Note: the PDK is modified. The flow below ran on IHP SG13G2 with a modified .lib file, in which the cells' delays, pin capacitances and power were randomly rescaled. The results are therefore not those of the original IHP SG13G2. The other PDK files (.lef, .gds, wire RC) are unchanged.

File: src/rtl/axi4_lite_pkg.sv
// Shared AXI4-Lite response codes and the one-hot master state encoding.
package axi4_lite_pkg;

    typedef enum logic [1:0] {
        OKAY   = 2'b00,
        EXOKAY = 2'b01,
        SLVERR = 2'b10,
        DECERR = 2'b11
    } resp_t;

    localparam int S_IDLE    = 0;
    localparam int S_WR_ADDR = 1;
    localparam int S_WR_DATA = 2;
    localparam int S_WR_RESP = 3;
    localparam int S_RD_ADDR = 4;
    localparam int S_RD_DATA = 5;
    localparam int S_RSP     = 6;

    typedef enum logic [6:0] {
        ST_IDLE    = 7'b0000001,
        ST_WR_ADDR = 7'b0000010,
        ST_WR_DATA = 7'b0000100,
        ST_WR_RESP = 7'b0001000,
        ST_RD_ADDR = 7'b0010000,
        ST_RD_DATA = 7'b0100000,
        ST_RSP     = 7'b1000000
    } master_state_t;

endpackage

File: src/rtl/axi_bus.sv
// AXI4-Lite channel bundle between the master and axi4_lite_ram.
interface AXI_BUS #(
    parameter int ADDR_WIDTH = 10,
    parameter int DATA_WIDTH = 32
);
    logic [ADDR_WIDTH-1:0] aw_addr;
    logic                  aw_valid;
    logic                  aw_ready;
    logic [DATA_WIDTH-1:0] w_data;
    logic                  w_valid;
    logic                  w_ready;
    logic [1:0]            b_resp;
    logic                  b_valid;
    logic                  b_ready;
    logic [ADDR_WIDTH-1:0] ar_addr;
    logic                  ar_valid;
    logic                  ar_ready;
    logic [DATA_WIDTH-1:0] r_data;
    logic [1:0]            r_resp;
    logic                  r_valid;
    logic                  r_ready;

    modport Master (
        output aw_addr, aw_valid, input aw_ready,
        output w_data, w_valid, input w_ready,
        input b_resp, b_valid, output b_ready,
        output ar_addr, ar_valid, input ar_ready,
        input r_data, r_resp, r_valid, output r_ready
    );

    modport Slave (
        input aw_addr, aw_valid, output aw_ready,
        input w_data, w_valid, output w_ready,
        output b_resp, b_valid, input b_ready,
        input ar_addr, ar_valid, output ar_ready,
        output r_data, r_resp, r_valid, input r_ready
    );
endinterface

File: src/rtl/axi4_lite_timeout.sv
// Saturating watchdog: counts busy cycles since the last state change and
// raises a sticky flag once the count reaches TIMEOUT_CYCLES-1.
module axi4_lite_timeout #(
    parameter int TIMEOUT_CYCLES = 256
) (
    input  logic clk,
    input  logic rst_n,
    input  logic busy_i,
    input  logic restart_i,
    output logic timeout_o
);
    localparam int CW = (TIMEOUT_CYCLES > 2) ? $clog2(TIMEOUT_CYCLES) : 1;
    localparam logic [CW-1:0] LIMIT = CW'(TIMEOUT_CYCLES - 1);

    logic [CW-1:0] cnt_q, cnt_d;
    logic          flag_q, flag_d;

    always_comb begin
        cnt_d  = cnt_q;
        flag_d = flag_q;
        if (busy_i && (cnt_q == LIMIT)) begin
            flag_d = 1'b1;
        end
        if (restart_i) begin
            cnt_d = '0;
        end else if (busy_i && (cnt_q != LIMIT)) begin
            cnt_d = cnt_q + CW'(1);
        end
    end

    always_ff @(posedge clk) begin
        if (!rst_n) begin
            cnt_q  <= '0;
            flag_q <= 1'b0;
        end else begin
            cnt_q  <= cnt_d;
            flag_q <= flag_d;
        end
    end

    assign timeout_o = flag_q;
endmodule

File: src/rtl/axi4_lite_master.sv
// Single-outstanding AXI4-Lite master: one request becomes one AW/W/B or AR/R sequence.
// Valids and payloads are held until their ready; req_ready stays low until the response is taken.
// AXI_MASTER_TIMEOUT_EN adds a sticky watchdog flag on the timeout port.
module axi4_lite_master
    import axi4_lite_pkg::*;
#(
    parameter int DATA_WIDTH     = 32,
    parameter int ADDR_WIDTH     = 10,
    parameter int TIMEOUT_CYCLES = 256
) (
    input  logic                  clk,
    input  logic                  rst_n,
    input  logic                  req_valid,
    output logic                  req_ready,
    input  logic                  req_write,
    input  logic [ADDR_WIDTH-1:0] req_addr,
    input  logic [DATA_WIDTH-1:0] req_wdata,
    output logic                  rsp_valid,
    input  logic                  rsp_ready,
    output logic                  rsp_write,
    output logic [DATA_WIDTH-1:0] rsp_rdata,
    output logic [1:0]            rsp_resp,
    AXI_BUS.Master                amba_master
`ifdef AXI_MASTER_TIMEOUT_EN
    ,
    output logic                  timeout
`endif
);
    master_state_t         state_q, state_d;
    logic [ADDR_WIDTH-1:0] addr_q, addr_d;
    logic [DATA_WIDTH-1:0] wdata_q, wdata_d;
    logic [DATA_WIDTH-1:0] rdata_q, rdata_d;
    logic                  write_q, write_d;
    resp_t                 resp_q, resp_d;

    always_comb begin
        state_d = state_q;
        addr_d  = addr_q;
        wdata_d = wdata_q;
        rdata_d = rdata_q;
        write_d = write_q;
        resp_d  = resp_q;
        case (state_q)
            ST_IDLE: begin
                if (req_valid) begin
                    addr_d  = req_addr;
                    wdata_d = req_wdata;
                    write_d = req_write;
                    state_d = req_write ? ST_WR_ADDR : ST_RD_ADDR;
                end
            end
            ST_WR_ADDR: if (amba_master.aw_ready) state_d = ST_WR_DATA;
            ST_WR_DATA: if (amba_master.w_ready)  state_d = ST_WR_RESP;
            ST_WR_RESP: begin
                if (amba_master.b_valid) begin
                    resp_d  = resp_t'(amba_master.b_resp);
                    rdata_d = '0;
                    state_d = ST_RSP;
                end
            end
            ST_RD_ADDR: if (amba_master.ar_ready) state_d = ST_RD_DATA;
            ST_RD_DATA: begin
                if (amba_master.r_valid) begin
                    resp_d  = resp_t'(amba_master.r_resp);
                    rdata_d = amba_master.r_data;
                    state_d = ST_RSP;
                end
            end
            ST_RSP:  if (rsp_ready) state_d = ST_IDLE;
            default: state_d = ST_IDLE;
        endcase
    end

    always_ff @(posedge clk) begin
        if (!rst_n) begin
            state_q <= ST_IDLE;
            addr_q  <= '0;
            wdata_q <= '0;
            rdata_q <= '0;
            write_q <= 1'b0;
            resp_q  <= OKAY;
        end else begin
            state_q <= state_d;
            addr_q  <= addr_d;
            wdata_q <= wdata_d;
            rdata_q <= rdata_d;
            write_q <= write_d;
            resp_q  <= resp_d;
        end
    end

    // One-hot state bits drive the handshake outputs directly, so every output is a flop.
    assign req_ready            = state_q[S_IDLE];
    assign rsp_valid            = state_q[S_RSP];
    assign rsp_write            = write_q;
    assign rsp_rdata            = rdata_q;
    assign rsp_resp             = resp_q;
    assign amba_master.aw_addr  = addr_q;
    assign amba_master.aw_valid = state_q[S_WR_ADDR];
    assign amba_master.w_data   = wdata_q;
    assign amba_master.w_valid  = state_q[S_WR_DATA];
    assign amba_master.b_ready  = state_q[S_WR_RESP];
    assign amba_master.ar_addr  = addr_q;
    assign amba_master.ar_valid = state_q[S_RD_ADDR];
    assign amba_master.r_ready  = state_q[S_RD_DATA];

`ifdef AXI_MASTER_TIMEOUT_EN
    logic busy;
    assign busy = !(state_q[S_IDLE] || state_q[S_RSP]);

    axi4_lite_timeout #(
        .TIMEOUT_CYCLES(TIMEOUT_CYCLES)
    ) u_timeout (
        .clk      (clk),
        .rst_n    (rst_n),
        .busy_i   (busy),
        .restart_i(state_d != state_q),
        .timeout_o(timeout)
    );
`endif
endmodule

File: src/flat_wrapper.sv
// flat-port wrapper written by rule: the top's interface ports become plain ports
module axi4_lite_master_flat import axi4_lite_pkg::*;
#(
    parameter int DATA_WIDTH     = 32,
    parameter int ADDR_WIDTH     = 10,
    parameter int TIMEOUT_CYCLES = 256
)
  (clk, rst_n, req_valid, req_ready, req_write, req_addr, req_wdata, rsp_valid, rsp_ready, rsp_write, rsp_rdata, rsp_resp, amba_master_aw_addr, amba_master_aw_valid, amba_master_aw_ready, amba_master_w_data, amba_master_w_valid, amba_master_w_ready, amba_master_b_resp, amba_master_b_valid, amba_master_b_ready, amba_master_ar_addr, amba_master_ar_valid, amba_master_ar_ready, amba_master_r_data, amba_master_r_resp, amba_master_r_valid, amba_master_r_ready);
  AXI_BUS #(.ADDR_WIDTH(ADDR_WIDTH), .DATA_WIDTH(DATA_WIDTH)) amba_master_i ();
  input  logic clk;
  input  logic rst_n;
  input  logic req_valid;
  output logic req_ready;
  input  logic req_write;
  input  logic [ADDR_WIDTH-1:0] req_addr;
  input  logic [DATA_WIDTH-1:0] req_wdata;
  output logic rsp_valid;
  input  logic rsp_ready;
  output logic rsp_write;
  output logic [DATA_WIDTH-1:0] rsp_rdata;
  output logic [1:0] rsp_resp;
  output wire logic [$bits(amba_master_i.aw_addr)-1:0] amba_master_aw_addr;
  output wire logic [$bits(amba_master_i.aw_valid)-1:0] amba_master_aw_valid;
  input wire logic [$bits(amba_master_i.aw_ready)-1:0] amba_master_aw_ready;
  output wire logic [$bits(amba_master_i.w_data)-1:0] amba_master_w_data;
  output wire logic [$bits(amba_master_i.w_valid)-1:0] amba_master_w_valid;
  input wire logic [$bits(amba_master_i.w_ready)-1:0] amba_master_w_ready;
  input wire logic [$bits(amba_master_i.b_resp)-1:0] amba_master_b_resp;
  input wire logic [$bits(amba_master_i.b_valid)-1:0] amba_master_b_valid;
  output wire logic [$bits(amba_master_i.b_ready)-1:0] amba_master_b_ready;
  output wire logic [$bits(amba_master_i.ar_addr)-1:0] amba_master_ar_addr;
  output wire logic [$bits(amba_master_i.ar_valid)-1:0] amba_master_ar_valid;
  input wire logic [$bits(amba_master_i.ar_ready)-1:0] amba_master_ar_ready;
  input wire logic [$bits(amba_master_i.r_data)-1:0] amba_master_r_data;
  input wire logic [$bits(amba_master_i.r_resp)-1:0] amba_master_r_resp;
  input wire logic [$bits(amba_master_i.r_valid)-1:0] amba_master_r_valid;
  output wire logic [$bits(amba_master_i.r_ready)-1:0] amba_master_r_ready;
  assign amba_master_aw_addr = amba_master_i.aw_addr;
  assign amba_master_aw_valid = amba_master_i.aw_valid;
  assign amba_master_i.aw_ready = amba_master_aw_ready;
  assign amba_master_w_data = amba_master_i.w_data;
  assign amba_master_w_valid = amba_master_i.w_valid;
  assign amba_master_i.w_ready = amba_master_w_ready;
  assign amba_master_i.b_resp = amba_master_b_resp;
  assign amba_master_i.b_valid = amba_master_b_valid;
  assign amba_master_b_ready = amba_master_i.b_ready;
  assign amba_master_ar_addr = amba_master_i.ar_addr;
  assign amba_master_ar_valid = amba_master_i.ar_valid;
  assign amba_master_i.ar_ready = amba_master_ar_ready;
  assign amba_master_i.r_data = amba_master_r_data;
  assign amba_master_i.r_resp = amba_master_r_resp;
  assign amba_master_i.r_valid = amba_master_r_valid;
  assign amba_master_r_ready = amba_master_i.r_ready;
  axi4_lite_master #(.DATA_WIDTH(DATA_WIDTH), .ADDR_WIDTH(ADDR_WIDTH), .TIMEOUT_CYCLES(TIMEOUT_CYCLES)) u_core (.clk(clk), .rst_n(rst_n), .req_valid(req_valid), .req_ready(req_ready), .req_write(req_write), .req_addr(req_addr), .req_wdata(req_wdata), .rsp_valid(rsp_valid), .rsp_ready(rsp_ready), .rsp_write(rsp_write), .rsp_rdata(rsp_rdata), .rsp_resp(rsp_resp), .amba_master(amba_master_i));
endmodule
File: config.mk
export PLATFORM = ihp-sg13g2
export DESIGN_NAME = axi4_lite_master_flat
export DESIGN_NICKNAME = d
export VERILOG_FILES = /design/src/rtl/axi4_lite_pkg.sv /design/src/rtl/axi_bus.sv /design/src/rtl/axi4_lite_timeout.sv /design/src/rtl/axi4_lite_master.sv /design/src/flat_wrapper.sv
export SDC_FILE = /design/constraint.sdc
export NUM_CORES = 1
export LEC_CHECK = 0
export ABC_AREA = 0
export BUFFER_PORTS_ARGS = -buffer_cell sg13g2_buf_4
export CAP_MARGIN = 20
export CORE_ASPECT_RATIO = 1.5
export CORE_UTILIZATION = 40
export DETAILED_ROUTE_END_ITERATION = 16
export HOLD_SLACK_MARGIN = 0.08
export LIB_FILES = /design/modified/sg13g2_stdcell_typ_1p20V_25C.lib
export PLACE_DENSITY = 0.71
export SYNTH_ARGS = -nofsm -noshare
export SYNTH_HDL_FRONTEND = slang
export SYNTH_HIERARCHICAL = 1
export SYNTH_SLANG_ARGS = --single-unit
File: constraint.sdc
create_clock -name clk -period 1 [get_ports clk]
set_input_delay 0.2 -clock clk [delete_from_list [all_inputs] [get_ports clk]]
set_output_delay 0.2 -clock clk [all_outputs]
set_load 0.01 [all_outputs]
File: ihp-sg13g2_excerpts/config.mk
# Some lines of ihp-sg13g2/config.mk
# The design's config.mk overrides what is set with ?=.
export DONT_USE_CELLS += \
sg13g2_lgcp_1 \
sg13g2_sighold \
sg13g2_slgcp_1 \
sg13g2_dfrbp_2
export MIN_ROUTING_LAYER    ?= Metal2
export MAX_ROUTING_LAYER    ?= Metal5
File: ihp-sg13g2_excerpts/tech.lef
# Some lines of ihp-sg13g2/lef/sg13g2_tech.lef
LAYER Metal1
  TYPE ROUTING ;
  DIRECTION HORIZONTAL ;
  PITCH 0.42 ;
  WIDTH 0.16 ;
END Metal1
LAYER Metal2
  TYPE ROUTING ;
  DIRECTION VERTICAL ;
  PITCH 0.48 ;
  WIDTH 0.20 ;
END Metal2
LAYER Metal3
  TYPE ROUTING ;
  DIRECTION HORIZONTAL ;
  PITCH 0.42 ;
  WIDTH 0.20 ;
END Metal3
LAYER Metal4
  TYPE ROUTING ;
  DIRECTION VERTICAL ;
  PITCH 0.48 ;
  WIDTH 0.20 ;
END Metal4
LAYER Metal5
  TYPE ROUTING ;
  DIRECTION HORIZONTAL ;
  PITCH 0.42 ;
  WIDTH 0.20 ;
END Metal5
# Some lines of ihp-sg13g2/lef/sg13g2_stdcell.lef
SITE CoreSite
  CLASS CORE ;
  SIZE 0.48 BY 3.78 ;
END CoreSite
File: ihp-sg13g2_excerpts/setRC.tcl
# Some lines of ihp-sg13g2/setRC.tcl
# Resistance in kohm and capacitance in pF, per um of wire. Final timing uses extracted values instead.
set_layer_rc -layer Metal2 -resistance 2.53519E-03 -capacitance 1.69121E-04
set_layer_rc -layer Metal3 -resistance 1.54329E-03 -capacitance 1.82832E-04
set_layer_rc -layer Metal4 -resistance 6.31424E-04 -capacitance 1.66454E-04
set_layer_rc -layer Metal5 -resistance 6.84051E-04 -capacitance 8.57431E-05
set_wire_rc -signal -resistance 2.07259E-03 -capacitance 1.73072E-04
set_wire_rc -clock -resistance 2.48603E-03 -capacitance 1.44812E-04
File: ihp-sg13g2_excerpts/modified/cells.lib
/* modified .lib: these are not the original PDK's values */
/* An excerpt, not the whole library; the values are the modified ones that the flow read. It holds,
   for a selection of cell families, the type with the most instances after synthesis of the first
   run. Some cells of the worst setup path after synthesis of the first run are included. Delay
   tables are given for some arcs of that path, cut to the rows and columns near its slews and
   loads. Further tables are examples, with their first few index points only. Other cells,
   attributes and tables are omitted. */
/* /design/modified/sg13g2_stdcell_typ_1p20V_25C.lib (modified) */
library (sg13g2_stdcell_typ_1p20V_25C) {
  delay_model : table_lookup;
  capacitive_load_unit (1,pf);
  leakage_power_unit : "1pW";
  time_unit : "1ns";
  voltage_unit : "1V";
  input_threshold_pct_fall : 50;
  input_threshold_pct_rise : 50;
  nom_voltage : 1.2;
  output_threshold_pct_fall : 50;
  output_threshold_pct_rise : 50;
  slew_lower_threshold_pct_fall : 20;
  slew_lower_threshold_pct_rise : 20;
  slew_upper_threshold_pct_fall : 80;
  slew_upper_threshold_pct_rise : 80;
  power_lut_template (POWER_7x7ds1) {
    variable_1 : input_transition_time;
    variable_2 : total_output_net_capacitance;
  }
  lu_table_template (TIMING_DELAY_7x7ds1) {
    variable_1 : input_net_transition;
    variable_2 : total_output_net_capacitance;
  }
  power_lut_template (passive_POWER_7x1ds1) {
    variable_1 : input_transition_time;
  }
  cell (sg13g2_a21oi_2) {
    area : 14.5152;
    pin (Y) {
      direction : "output";
      function : "!((A1*A2)+B1)";
      max_capacitance : 0.6;
      timing () {
        related_pin : "A2";
        timing_sense : negative_unate;
        timing_type : combinational;
        cell_fall (TIMING_DELAY_7x7ds1) {
          index_1 ("0.0186, 0.0966");
          index_2 ("0.001, 0.0468");
          values ( \
            "0.0456121, 0.154476", \
            "0.0769446, 0.196349" \
          );
        }
      }
    }
    pin (A1) {
      direction : "input";
      capacitance : 0.00546426;
    }
    pin (A2) {
      direction : "input";
      capacitance : 0.00571546;
    }
    pin (B1) {
      direction : "input";
      capacitance : 0.0053017;
    }
  }
  cell (sg13g2_a22oi_1) {
    area : 10.8486;
    cell_leakage_power : 115.258;
    pin (Y) {
      direction : "output";
      function : "!((A1*A2)+(B1*B2))";
      max_capacitance : 0.3;
      internal_power () {
        related_pin : "B2";
        rise_power (POWER_7x7ds1) {
          index_1 ("0.0186, 0.0966, 0.174");
          index_2 ("0.001, 0.0234, 0.039");
          values ( \
            "0.00360572, 0.0039462, 0.00392977", \
            "0.00323674, 0.00363113, 0.00371532", \
            "0.00330976, 0.00360408, 0.00359219" \
          );
        }
      }
    }
    pin (A1) {
      direction : "input";
      capacitance : 0.00291739;
    }
    pin (A2) {
      direction : "input";
      capacitance : 0.00290995;
    }
    pin (B1) {
      direction : "input";
      capacitance : 0.0028556;
    }
    pin (B2) {
      direction : "input";
      capacitance : 0.00283447;
    }
  }
  cell (sg13g2_and3_1) {
    area : 12.7008;
    cell_leakage_power : 183.328;
    pin (X) {
      direction : "output";
      function : "(A*B*C)";
      max_capacitance : 0.3;
      timing () {
        related_pin : "A";
        timing_sense : positive_unate;
        timing_type : combinational;
        cell_rise (TIMING_DELAY_7x7ds1) {
          index_1 ("0.0186, 0.0966");
          index_2 ("0.001, 0.0234");
          values ( \
            "0.0602333, 0.11089", \
            "0.081539, 0.132538" \
          );
        }
      }
    }
    pin (A) {
      direction : "input";
      capacitance : 0.00182572;
    }
    pin (B) {
      direction : "input";
      capacitance : 0.00181038;
    }
    pin (C) {
      direction : "input";
      capacitance : 0.00181619;
    }
  }
  cell (sg13g2_buf_1) {
    area : 7.2576;
    cell_leakage_power : 92.6663;
    pin (X) {
      direction : "output";
      function : "A";
      max_capacitance : 0.3;
    }
    pin (A) {
      direction : "input";
      capacitance : 0.00205968;
    }
  }
  cell (sg13g2_buf_8) {
    area : 23.5872;
    pin (X) {
      direction : "output";
      function : "A";
      max_capacitance : 2.4;
      timing () {
        related_pin : "A";
        timing_sense : positive_unate;
        timing_type : combinational;
        cell_fall (TIMING_DELAY_7x7ds1) {
          index_1 ("0.0186, 0.0966");
          index_2 ("0.001, 0.1872");
          values ( \
            "0.051063, 0.104153", \
            "0.0811604, 0.13523" \
          );
        }
      }
    }
    pin (A) {
      direction : "input";
      capacitance : 0.00779486;
    }
  }
  cell (sg13g2_dfrbpq_1) {
    area : 48.9888;
    cell_leakage_power : 357.361;
    pin (Q) {
      direction : "output";
      function : "IQ";
      max_capacitance : 0.3;
      timing () {
        related_pin : "CLK";
        timing_sense : non_unate;
        timing_type : rising_edge;
        cell_fall (TIMING_DELAY_7x7ds1) {
          index_1 ("0.0186, 0.0966");
          index_2 ("0.0234, 0.039");
          values ( \
            "0.238395, 0.277853", \
            "0.281412, 0.321027" \
          );
        }
      }
    }
    pin (CLK) {
      direction : "input";
      capacitance : 0.00229883;
      internal_power () {
        rise_power (passive_POWER_7x1ds1) {
          index_1 ("0.0186, 0.0966, 0.174");
          values ( \
            "0.00916884, 0.00884821, 0.00887013" \
          );
        }
      }
    }
    pin (D) {
      direction : "input";
      capacitance : 0.00117828;
    }
    pin (RESET_B) {
      direction : "input";
      capacitance : 0.00422193;
    }
    ff (IQ,IQN) {
      clear : "RESET_B'";
      clocked_on : "CLK";
      next_state : "D";
    }
  }
  cell (sg13g2_inv_1) {
    area : 5.4432;
    cell_leakage_power : 73.0837;
    pin (Y) {
      direction : "output";
      function : "!(A)";
      max_capacitance : 0.3;
      timing () {
        related_pin : "A";
        timing_sense : negative_unate;
        timing_type : combinational;
        cell_rise (TIMING_DELAY_7x7ds1) {
          index_1 ("0.0186, 0.0966");
          index_2 ("0.001, 0.0234");
          values ( \
            "0.0230325, 0.0950845", \
            "0.0446134, 0.142664" \
          );
        }
      }
    }
    pin (A) {
      direction : "input";
      capacitance : 0.00223661;
    }
  }
  cell (sg13g2_mux2_1) {
    area : 18.144;
    cell_leakage_power : 142.877;
    pin (X) {
      direction : "output";
      function : "(!S*A0)+(S*A1)";
      max_capacitance : 0.3;
      timing () {
        related_pin : "A0";
        timing_sense : positive_unate;
        timing_type : combinational;
        cell_rise (TIMING_DELAY_7x7ds1) {
          index_1 ("0.0186, 0.0966");
          index_2 ("0.001, 0.0234, 0.039");
          values ( \
            "0.0614324, 0.116346, 0.150862", \
            "0.0890472, 0.144219, 0.178811" \
          );
        }
      }
    }
    pin (A0) {
      direction : "input";
      capacitance : 0.0020298;
    }
    pin (A1) {
      direction : "input";
      capacitance : 0.00210577;
    }
    pin (S) {
      direction : "input";
      capacitance : 0.00368673;
    }
  }
  cell (sg13g2_nand2_2) {
    area : 10.8864;
    pin (Y) {
      direction : "output";
      function : "!(A*B)";
      max_capacitance : 0.6;
      timing () {
        related_pin : "B";
        timing_sense : negative_unate;
        timing_type : combinational;
        cell_fall (TIMING_DELAY_7x7ds1) {
          index_1 ("0.0186, 0.0966, 0.174");
          index_2 ("0.001, 0.0468");
          values ( \
            "0.031192, 0.123862", \
            "0.0533406, 0.158242", \
            "0.0657755, 0.187584" \
          );
        }
      }
    }
    pin (A) {
      direction : "input";
      capacitance : 0.00430555;
    }
    pin (B) {
      direction : "input";
      capacitance : 0.00439911;
    }
  }
  cell (sg13g2_nand3_1) {
    area : 9.072;
    cell_leakage_power : 49.6953;
    pin (Y) {
      direction : "output";
      function : "!(A*B*C)";
      max_capacitance : 0.3;
      internal_power () {
        related_pin : "C";
        rise_power (POWER_7x7ds1) {
          index_1 ("0.0186, 0.0966, 0.174");
          index_2 ("0.001, 0.0234, 0.039");
          values ( \
            "0.00270091, 0.0027146, 0.0026691", \
            "0.00245709, 0.00259207, 0.00258541", \
            "0.00252587, 0.00252729, 0.0025638" \
          );
        }
      }
    }
    pin (A) {
      direction : "input";
      capacitance : 0.00221742;
    }
    pin (B) {
      direction : "input";
      capacitance : 0.00231731;
    }
    pin (C) {
      direction : "input";
      capacitance : 0.00229396;
    }
  }
  cell (sg13g2_nor2_1) {
    area : 7.2576;
    cell_leakage_power : 82.0943;
    pin (Y) {
      direction : "output";
      function : "!(A+B)";
      max_capacitance : 0.3;
    }
    pin (A) {
      direction : "input";
      capacitance : 0.00276702;
    }
    pin (B) {
      direction : "input";
      capacitance : 0.00265634;
    }
  }
  cell (sg13g2_nor3_2) {
    area : 16.3296;
    pin (Y) {
      direction : "output";
      function : "!(A+B+C)";
      max_capacitance : 0.6;
      timing () {
        related_pin : "B";
        timing_sense : negative_unate;
        timing_type : combinational;
        cell_rise (TIMING_DELAY_7x7ds1) {
          index_1 ("0.0186, 0.0966");
          index_2 ("0.001, 0.0468");
          values ( \
            "0.0414064, 0.172413", \
            "0.0571159, 0.191032" \
          );
        }
      }
    }
    pin (A) {
      direction : "input";
      capacitance : 0.00524132;
    }
    pin (B) {
      direction : "input";
      capacitance : 0.00523414;
    }
    pin (C) {
      direction : "input";
      capacitance : 0.00507038;
    }
  }
  cell (sg13g2_o21ai_1) {
    area : 9.072;
    cell_leakage_power : 72.1848;
    pin (Y) {
      direction : "output";
      function : "!((A1+A2)*B1)";
      max_capacitance : 0.3;
      timing () {
        related_pin : "A1";
        timing_sense : negative_unate;
        timing_type : combinational;
        cell_rise (TIMING_DELAY_7x7ds1) {
          index_1 ("0.0186, 0.0966");
          index_2 ("0.001, 0.0234");
          values ( \
            "0.051468, 0.172193", \
            "0.0734182, 0.197145" \
          );
        }
      }
    }
    pin (A1) {
      direction : "input";
      capacitance : 0.0028321;
    }
    pin (A2) {
      direction : "input";
      capacitance : 0.0028061;
    }
    pin (B1) {
      direction : "input";
      capacitance : 0.00269609;
    }
  }
  cell (sg13g2_or4_1) {
    area : 14.5152;
    cell_leakage_power : 73.2243;
    pin (X) {
      direction : "output";
      function : "(A+B+C+D)";
      max_capacitance : 0.3;
      timing () {
        related_pin : "B";
        timing_sense : positive_unate;
        timing_type : combinational;
        cell_fall (TIMING_DELAY_7x7ds1) {
          index_1 ("0.0966, 0.174, 0.3294");
          index_2 ("0.001, 0.0234");
          values ( \
            "0.199537, 0.283143", \
            "0.218551, 0.302743", \
            "0.248052, 0.335071" \
          );
        }
      }
    }
    pin (A) {
      direction : "input";
      capacitance : 0.00230319;
    }
    pin (B) {
      direction : "input";
      capacitance : 0.00222246;
    }
    pin (C) {
      direction : "input";
      capacitance : 0.00219331;
    }
    pin (D) {
      direction : "input";
      capacitance : 0.00212024;
    }
  }
  cell (sg13g2_tiehi) {
    area : 7.2576;
    cell_leakage_power : 38.3236;
    pin (L_HI) {
      direction : "output";
      function : "1";
    }
  }
  cell (sg13g2_xor2_1) {
    area : 14.5152;
    cell_leakage_power : 109.042;
    pin (X) {
      direction : "output";
      function : "(A^B)";
      max_capacitance : 0.3;
      timing () {
        related_pin : "A";
        timing_sense : non_unate;
        timing_type : combinational;
        cell_rise (TIMING_DELAY_7x7ds1) {
          index_1 ("0.0186, 0.0966");
          index_2 ("0.001, 0.0234");
          values ( \
            "0.0587262, 0.190667", \
            "0.0873396, 0.223767" \
          );
        }
      }
    }
    pin (A) {
      direction : "input";
      capacitance : 0.00465367;
    }
    pin (B) {
      direction : "input";
      capacitance : 0.00415984;
    }
  }
}
Results with the modified .lib:
-- Use of the excerpt's cells after synthesis of the first run
- instances and area (cell ; number ; total area (um2)):
    dfrbpq_1 ; 84 ; 4115.1
    nand3_1 ; 46 ; 417.3
    nor2_1 ; 40 ; 290.3
    a22oi_1 ; 35 ; 379.7
    nand2_2 ; 31 ; 337.5
    a21oi_2 ; 28 ; 406.4
    buf_1 ; 24 ; 174.2
    buf_8 ; 9 ; 212.3
    inv_1 ; 9 ; 49.0
    o21ai_1 ; 6 ; 54.4
    mux2_1 ; 4 ; 72.6
    nor3_2 ; 2 ; 32.7
    or4_1 ; 2 ; 29.0
    and3_1 ; 2 ; 25.4
    xor2_1 ; 1 ; 14.5
    tiehi ; 1 ; 7.3
    other types (14) ; 79 ; 731.2
    total ; 403 ; 7348.8

-- Worst setup path after synthesis of the first run, arc by arc
Ideal clock, no wire load.
- kind: register to register
- launch clock arrival: 0.0000 ns
- arcs (cell ; arc ; edges ; input transition (ns) ; load (pF) ; cell delay (ns) ; arrival at the output (ns)):
    dfrbpq_1 ; CLK to Q ; rise to fall ; 0.0000 ; 0.0316 ; 0.2489 ; 0.2489
    or4_1 ; B to X ; fall to fall ; 0.1176 ; 0.0120 ; 0.2457 ; 0.4947
    nor3_2 ; B to Y ; fall to rise ; 0.0681 ; 0.0079 ; 0.0715 ; 0.5661
    buf_8 ; A to X ; rise to rise ; 0.0579 ; 0.0261 ; 0.0687 ; 0.6348
    nand2_2 ; B to Y ; rise to fall ; 0.0229 ; 0.0032 ; 0.0369 ; 0.6718
    buf_4 ; A to X ; fall to fall ; 0.0260 ; 0.0373 ; 0.0738 ; 0.7456
    buf_8 ; A to X ; fall to fall ; 0.0348 ; 0.0422 ; 0.0691 ; 0.8147
    nand2_2 ; B to Y ; fall to rise ; 0.0257 ; 0.0058 ; 0.0315 ; 0.8462
    a21oi_2 ; A2 to Y ; rise to fall ; 0.0292 ; 0.0012 ; 0.0503 ; 0.8965
- arrival time: 0.8965 ns
- required time: 0.8518 ns
- path slack: -0.0447 ns

Results with the modified .lib:
==> summary.md, run 1 <==
| Metric | Value |
|---|---|
| Status | `finished, violations left` |
| Violated checks | `max-fanout violations, negative setup slack` |
| Switching Share | `21.6%` |
| Share of cells above drive strength 1 | `47.5%` |
| Commonest non-fill, non-tap cell in the layout | `buf_4` |
| Worst-path cell with the longest stage delay | `dfrbpq_2` |
| Internal Power | `7.82 mW` |
| Max VDD drop | `0.0130 V` |
| Fill cell count | `811` |
| R2R Setup Slk | `-0.07 ns` |
| Final GP Congestion | `0.589` |
| Max Buffers Root-to-Sink | `2` |
| Tot Pwr | `9.98 mW` |
| Leakage | `329 nW` |
| Layout Cells excl Fill | `765` |
| Worst Path Buf+Inv | `4` |
| CTS HTree Levels | `4` |
| Nets | `840` |
| Initial core utilization | `41.0%` |
| Antenna Cells | `0` |
| HPWL after DPL | `15500 um` |
| Cells along the critical path | `or4_1 > nor3_2 > buf_8 > nand2_2 > buf_8 > buf_8 > buf_8 > nand2_2 > a21oi_2` |
| CP max FO | `6` |
| DIE AREA | `29300 um2` |
| Post-Synthesis Cells | `403` |
| Die height | `201 um` |
| Req. time, crit path | `1.08 ns` |
| Ys Warns | `4` |
| Pin count of the biggest net entering global routing | `17` |
| Dpl cells | `712` |
| Worst r2r path cells | `9` |
| Most frequent cells in the layout | `184 x buf_4, 84 x tiehi, 78 x dfrbpq_1` |
| Vias in the first global route | `4117` |
| Slew headroom | `94.3%` |
| Worst-margin pin slew | `0.144 ns` |
| Syn Area/Cell | `18.2 um2` |
| Top cell by count, worst path | `buf_8` |
| Global-route wire length before repair | `29300 um` |
| Logic pwr share | `25.0%` |
| Hold Crit Class | `primary input to flop` |
| Total gr overflow | `0` |
| Crit end category | `flop` |
| Max-slew violations | `0` |
| CTS Buf Count | `17` |
| Metal4 routed WL | `684 um` |
| Final setup fails | `66` |
| Routed wl Metal3 | `8400 um` |
| Routed vias/inst | `5.16` |
| CTS sink cnt | `84` |
| Core area | `17900 um2` |
| Largest delay share family, worst path | `simple AND/OR/NAND/NOR gates` |
| Final Hold Viols | `0` |
| Chip Width | `146 um` |
| Synth Cell Area | `7350 um2` |
| Input/output buffers | `181` |
| Util after Layout | `70.6%` |
| Ports | `182` |
| RSZ-0062 raised after global routing | `true` |
| Layout Skew | `0.00821 ns` |
| Synth cell types | `30` |
| # Taps | `0` |
| Max-fanout violation count | `1` |
| Routed Antenna Nets | `0` |
| Clk root buf | `buf_8` |
| Final WL | `19600 um` |
| F_max | `0.936 GHz` |
| GRT Total Usage | `9.04%` |
| WP depth | `9` |
| Crit-path max cell delay | `0.21 ns` |
| Sequential power share | `42.4%` |
| Initial drt markers | `196` |
| Dpl ws | `-0.0468 ns` |
| Via count | `3945` |
| Fin crit share | `107%` |
| Leading register cell type out of synthesis | `dfrbpq_1` |
| TritonCTS clock tree | `built` |
| Min cycle time layout | `1.07 ns` |
| Drt wl/cell | `25.6 um` |
| Critical path launch point type | `flop` |
| Fraction of power consumed by the clock network | `32.6%` |
| Worst-Skew Late Latency | `0.22 ns` |
| Initial DRT Pass Iterations | `4` |
| Clock-pin slew on the worst setup and hold paths | `0.02 ns` |
| Layout area overhead | `72.4%` |
| Max_cap viols | `0` |
| Placement row count | `43` |
| Setup ws final | `-0.0683 ns` |
| Metal2 Wirelength | `10500 um` |
| Remaining DRCs | `0` |
| Initial antenna violation count | `0` |
| Number of synthesized register bits | `84` |
| Hold Path Depth | `2` |
| Reported net switching power | `2.16 mW` |
| Type of the worst setup path | `flop to flop` |
| CP Data Arrival Time | `1.15 ns` |
| Sequential-to-total area share from yosys stat | `56.0%` |
| Pwr Density | `788 nW/um2` |
[cell usage after synthesis (8+ instances only)]
library cell	count	area [um2]
dfrbpq_1	84	4120
nand3_1	46	417
nor2_1	40	290
a22oi_1	35	380
nand2_2	31	337
a21oi_2	28	406
buf_1	24	174
a21oi_1	23	209
nand2_1	16	116
buf_8	9	212
inv_1	9	49.0
buf_2	8	72.6
[power by group through the flow]
| stage | Sequential (mW) | Clock (mW) | Combinational (mW) |
|---|---|---|---|
| after CTS | 4.23 | 3.31 | 2.14 |
| after floorplan | 4.28 | 0 | 0.947 |
| after detailed placement | 4.26 | 0 | 1.94 |
| after global placement | 4.25 | 0 | 1.91 |
| final | 4.23 | 3.25 | 2.50 |
| after global routing | 4.26 | 3.46 | 2.69 |
[metal layers]
layer	part of all wire, %	up-vias	global-route usage, %
Metal5	0	-	0
Metal4	3.5	0	0
Metal3	43	93	13.7
Metal2	54	1755	23.8
Metal1	-	2097	-
[final timing paths]
| kind | from | to |
|---|---|---|
| hold reg to reg | u_core/rsp_resp[1] | u_core/rsp_resp[1] |
| hold / removal | rst_n | u_core/rsp_write |
| setup reg to reg | u_core/state_q[5] | u_core/amba_master.w_data[20] |
| setup / recovery | u_core/state_q[5] | u_core/amba_master.w_data[20] |
[repair_timing]
item                       4_1_cts  5_1_grt
gates resized for setup         30       51
setup endpoints to repair       64       80
hold buffers                     0        0
setup buffers                   12       12
pin swaps                       36       79
[state kept, by name (all words and copies together) (netlist names)]
signal,flops
u_core/amba_master.ar_addr,10
u_core/amba_master.w_data,32
u_core/rsp_rdata,32
u_core/rsp_resp,2
u_core/rsp_write,1
u_core/state_q,7
[through the flow]
step	hold WS (ns)	instance area (um2)	TNS, ns
after floorplan	0.276	7960	0
after global placement	0.297	11000	-0.0908
after detailed placement	0.303	11000	-0.840
after CTS	0.124	12200	-0.700
after global routing	0.118	12700	-5.85
final	0.129	12700	-2.23
[layout make-up]
class | count | area, um2 | area share (%)
clock buffers | 32 | 880 | 6.94
inverters | 9 | 50.8 | 0.401
multi-input cells | 266 | 2840 | 22.4
repair buffers | 290 | 4170 | 32.9
tie cells | 84 | 610 | 4.81
flip-flops and latches | 84 | 4130 | 32.6
[cell families (layout without fill, tap and decap cells)]
kind of cell	Yosys count	count (layout)	share of synthesized area [%]
buffers and inverters	52	331	7.31
other	1	84	0.0988
XOR/XNOR	1	1	0.198
AND/OR/NAND/NOR	166	166	20.6
flip-flops	84	84	56.0
multiplexers	4	4	0.988
AO/OA/AOI/OAI	95	95	14.8
[worst register-to-register path: cells and delay by family (launching register included)]
family | cells | stage delay (ns)
AOI/OAI and AO/OA | 1 | 0.06
and+or+nand+nor | 4 | 0.39
DFF | 1 | 0.21
buffers and inverters | 4 | 0.28
Power figures use the tool's default switching activity.
==> run 2: changes to the inputs <==
--- a/config.mk
+++ b/config.mk
@@ -13,6 +13,7 @@
 export DETAILED_ROUTE_END_ITERATION = 16
 export HOLD_SLACK_MARGIN = 0.08
 export LIB_FILES = /design/modified/sg13g2_stdcell_typ_1p20V_25C.lib
+export MAX_ROUTING_LAYER = Metal4
 export PLACE_DENSITY = 0.71
 export SYNTH_ARGS = -nofsm -noshare
 export SYNTH_HDL_FRONTEND = slang
Results with the modified .lib:
==> run 2 against run 1 <==
The flow still finishes with violations (max-fanout violations, negative setup slack); combinational power fell by 2%; maximum frequency is 0.56% higher; routed wire length decreased by 0.17%; clock-buffer cell count is the same; setup slack improved by 0.0060 ns; critical endpoint is now u_core/rsp_rdata[1]; highest routed layer unchanged.
==> summary.md, run 2 (same netlist as run 1, synthesis figures left out) <==
| Metric | Value |
|---|---|
| Core area | `17900 um2` |
| Switching Share | `21.7%` |
| Commonest non-fill, non-tap cell in the layout | `buf_4` |
| Worst-margin pin slew | `0.141 ns` |
| Leakage | `331 nW` |
| Initial drt markers | `187` |
| Initial antenna violation count | `0` |
| Clock-pin slew on the worst setup and hold paths | `0.02 ns` |
| Most frequent cells in the layout | `185 x buf_4, 84 x tiehi, 78 x dfrbpq_1` |
| Final setup fails | `59` |
| Final Hold Viols | `0` |
| TritonCTS clock tree | `built` |
| Grt peak-use layer | `Metal2` |
| Reg2reg end | `u_core/rsp_rdata[1]` |
| Ports | `182` |
| Routed Antenna Nets | `0` |
| Max Buffers Root-to-Sink | `2` |
| Seq. cell area | `4130 um2` |
| Final WL | `19500 um` |
| F_max | `0.941 GHz` |
| Nets | `839` |
| Placement row count | `43` |
| Drt wl/cell | `25.6 um` |
| CP Data Arrival Time | `1.14 ns` |
| Chip Width | `146 um` |
| RSZ-0062 raised after global routing | `true` |
| GRT Total Usage | `12.7%` |
| Setup ws final | `-0.0623 ns` |
| Cells along the critical path | `or2_1 > or4_1 > nor2_2 > buf_8 > buf_16 > a22oi_1 > nor2_1` |
| Sequential power share | `42.6%` |
| Metal3 global-route usage | `13.8%` |
| Final GP Congestion | `0.743` |
| Initial core utilization | `41.0%` |
| CTS HTree Levels | `4` |
| CP startpoint | `u_core/state_q[0]` |
| DIE AREA | `29300 um2` |
| Reported net switching power | `2.16 mW` |
| Multi-input logic area | `2840 um2` |
| Vias in the first global route | `4142` |
| Crit-path max cell delay | `0.23 ns` |
| Fin crit share | `106%` |
| Max_cap viols | `0` |
| CTS sink cnt | `84` |
| Input/output buffers | `181` |
| Largest delay share family, worst path | `simple AND/OR/NAND/NOR gates` |
| Hold Crit Class | `primary input to flop` |
| Total gr overflow | `0` |
| Internal Power | `7.80 mW` |
| Worst-Skew Late Latency | `0.23 ns` |
| Max-slew violations | `0` |
| Slew headroom | `94.4%` |
| Global-route wire length before repair | `29500 um` |
| Share of cells above drive strength 1 | `47.4%` |
| Antenna Cells | `0` |
| Metal4 Usage GRT | `0%` |
| # hold bufs at CTS | `0` |
| Min cycle time layout | `1.06 ns` |
| Clk root buf | `buf_8` |
| Worst Path Buf+Inv | `2` |
| Pwr Density | `787 nW/um2` |
| R2R Setup Slk | `-0.06 ns` |
| # Taps | `0` |
| Routed vias/inst | `5.17` |
| Via count | `3951` |
| Initial DRT Pass Iterations | `4` |
| Max-fanout violation count | `1` |
| Fill cell count | `805` |
| HPWL after DPL | `15500 um` |
| Worst r2r path cells | `7` |
| Crit path to | `u_core/rsp_rdata[1]` |
| Dpl ws | `-0.0468 ns` |
| CP max FO | `8` |
| Worst-path cell with the longest stage delay | `dfrbpq_2` |
| CTS Buf Count | `17` |
| Fraction of power consumed by the clock network | `32.7%` |
| Dpl cell area | `11000 um2` |
| Status | `finished, violations left` |
| Max VDD drop | `0.0130 V` |
| Violated checks | `max-fanout violations, negative setup slack` |
| Pin count of the biggest net entering global routing | `17` |
| Crit end category | `flop` |
| Remaining DRCs | `0` |
| GR Util Metal2 | `23.8%` |
| Layout Skew | `0.0122 ns` |
| Post-route cell area | `12600 um2` |
| Die height | `201 um` |
| Logic pwr share | `24.8%` |
| WP depth | `7` |
| WHS | `0.127 ns` |
| Req. time, crit path | `1.08 ns` |
| Layout area overhead | `72.0%` |
| Critical path launch point type | `flop` |
| R2R Path Start | `u_core/state_q[0]` |
| Type of the worst setup path | `flop to flop` |
==> run 2: worst min path at each step <==
stage,startpoint,endpoint,slack [ns],depth (start not counted)
4_1_cts,rst_n,u_core/rsp_write,0.12,2
5_1_grt,req_wdata[12],u_core/amba_master.w_data[12],0.13,3
2_1_floorplan,rst_n,u_core/rsp_write,0.28,1
3_5_place_dp,u_core/rsp_resp[1],u_core/rsp_resp[1],0.30,2
3_3_place_gp,u_core/rsp_resp[0],u_core/rsp_resp[0],0.30,2
6_report,rst_n,u_core/rsp_write,0.13,2
==> run 2: final cells by class <==
type,count,area share [%]
Sequential cell,84,32.6
Multi-Input combinational cell,266,22.4
Inverter,9,0.402
Tie cell,84,4.82
Clock buffer,32,6.96
Timing Repair Buffer,289,32.7
==> run 2: metal layers <==
metal	wire length, um	vias up
Metal3	8460	63
Metal4	251	0
Metal2	10800	1788
Metal5	0	-
Metal1	-	2100
==> run 2: what timing repair did <==
action	in CTS	in global routing
gates resized for setup	30	52
pin swaps	36	75
setup buffers	12	11
setup endpoints to repair	64	81
hold endpoints to repair	0	0
==> run 2: power groups by stage <==
stage	clock (mW)	sequential, mW	combinational (mW)
global route	3.46	4.26	2.65
CTS	3.31	4.23	2.14
finish	3.25	4.24	2.46
detailed placement	0	4.26	1.94
global placement	0	4.25	1.91
floorplan	0	4.28	0.947
==> run 2: metrics by stage <==
stage / total power, mW / setup TNS, ns / utilization (%) / cells
floorplan: 5.23 / 0 / - / 486
global placement: 6.16 / -0.0908 / 61.3 / 712
detailed placement: 6.20 / -0.840 / 61.3 / 712
CTS: 9.68 / -0.700 / 67.7 / 756
global route: 10.4 / -5.16 / 70.4 / 764
finish: 9.95 / -1.46 / 70.4 / 764
==> run 2: worst reg2reg max path, stage by stage, from the launching register on <==
cell      delay [ns]
dfrbpq_2        0.23
or2_1           0.12
or4_1           0.20
nor2_2          0.08
buf_8           0.08
buf_16          0.06
a22oi_1         0.09
nor2_1          0.06
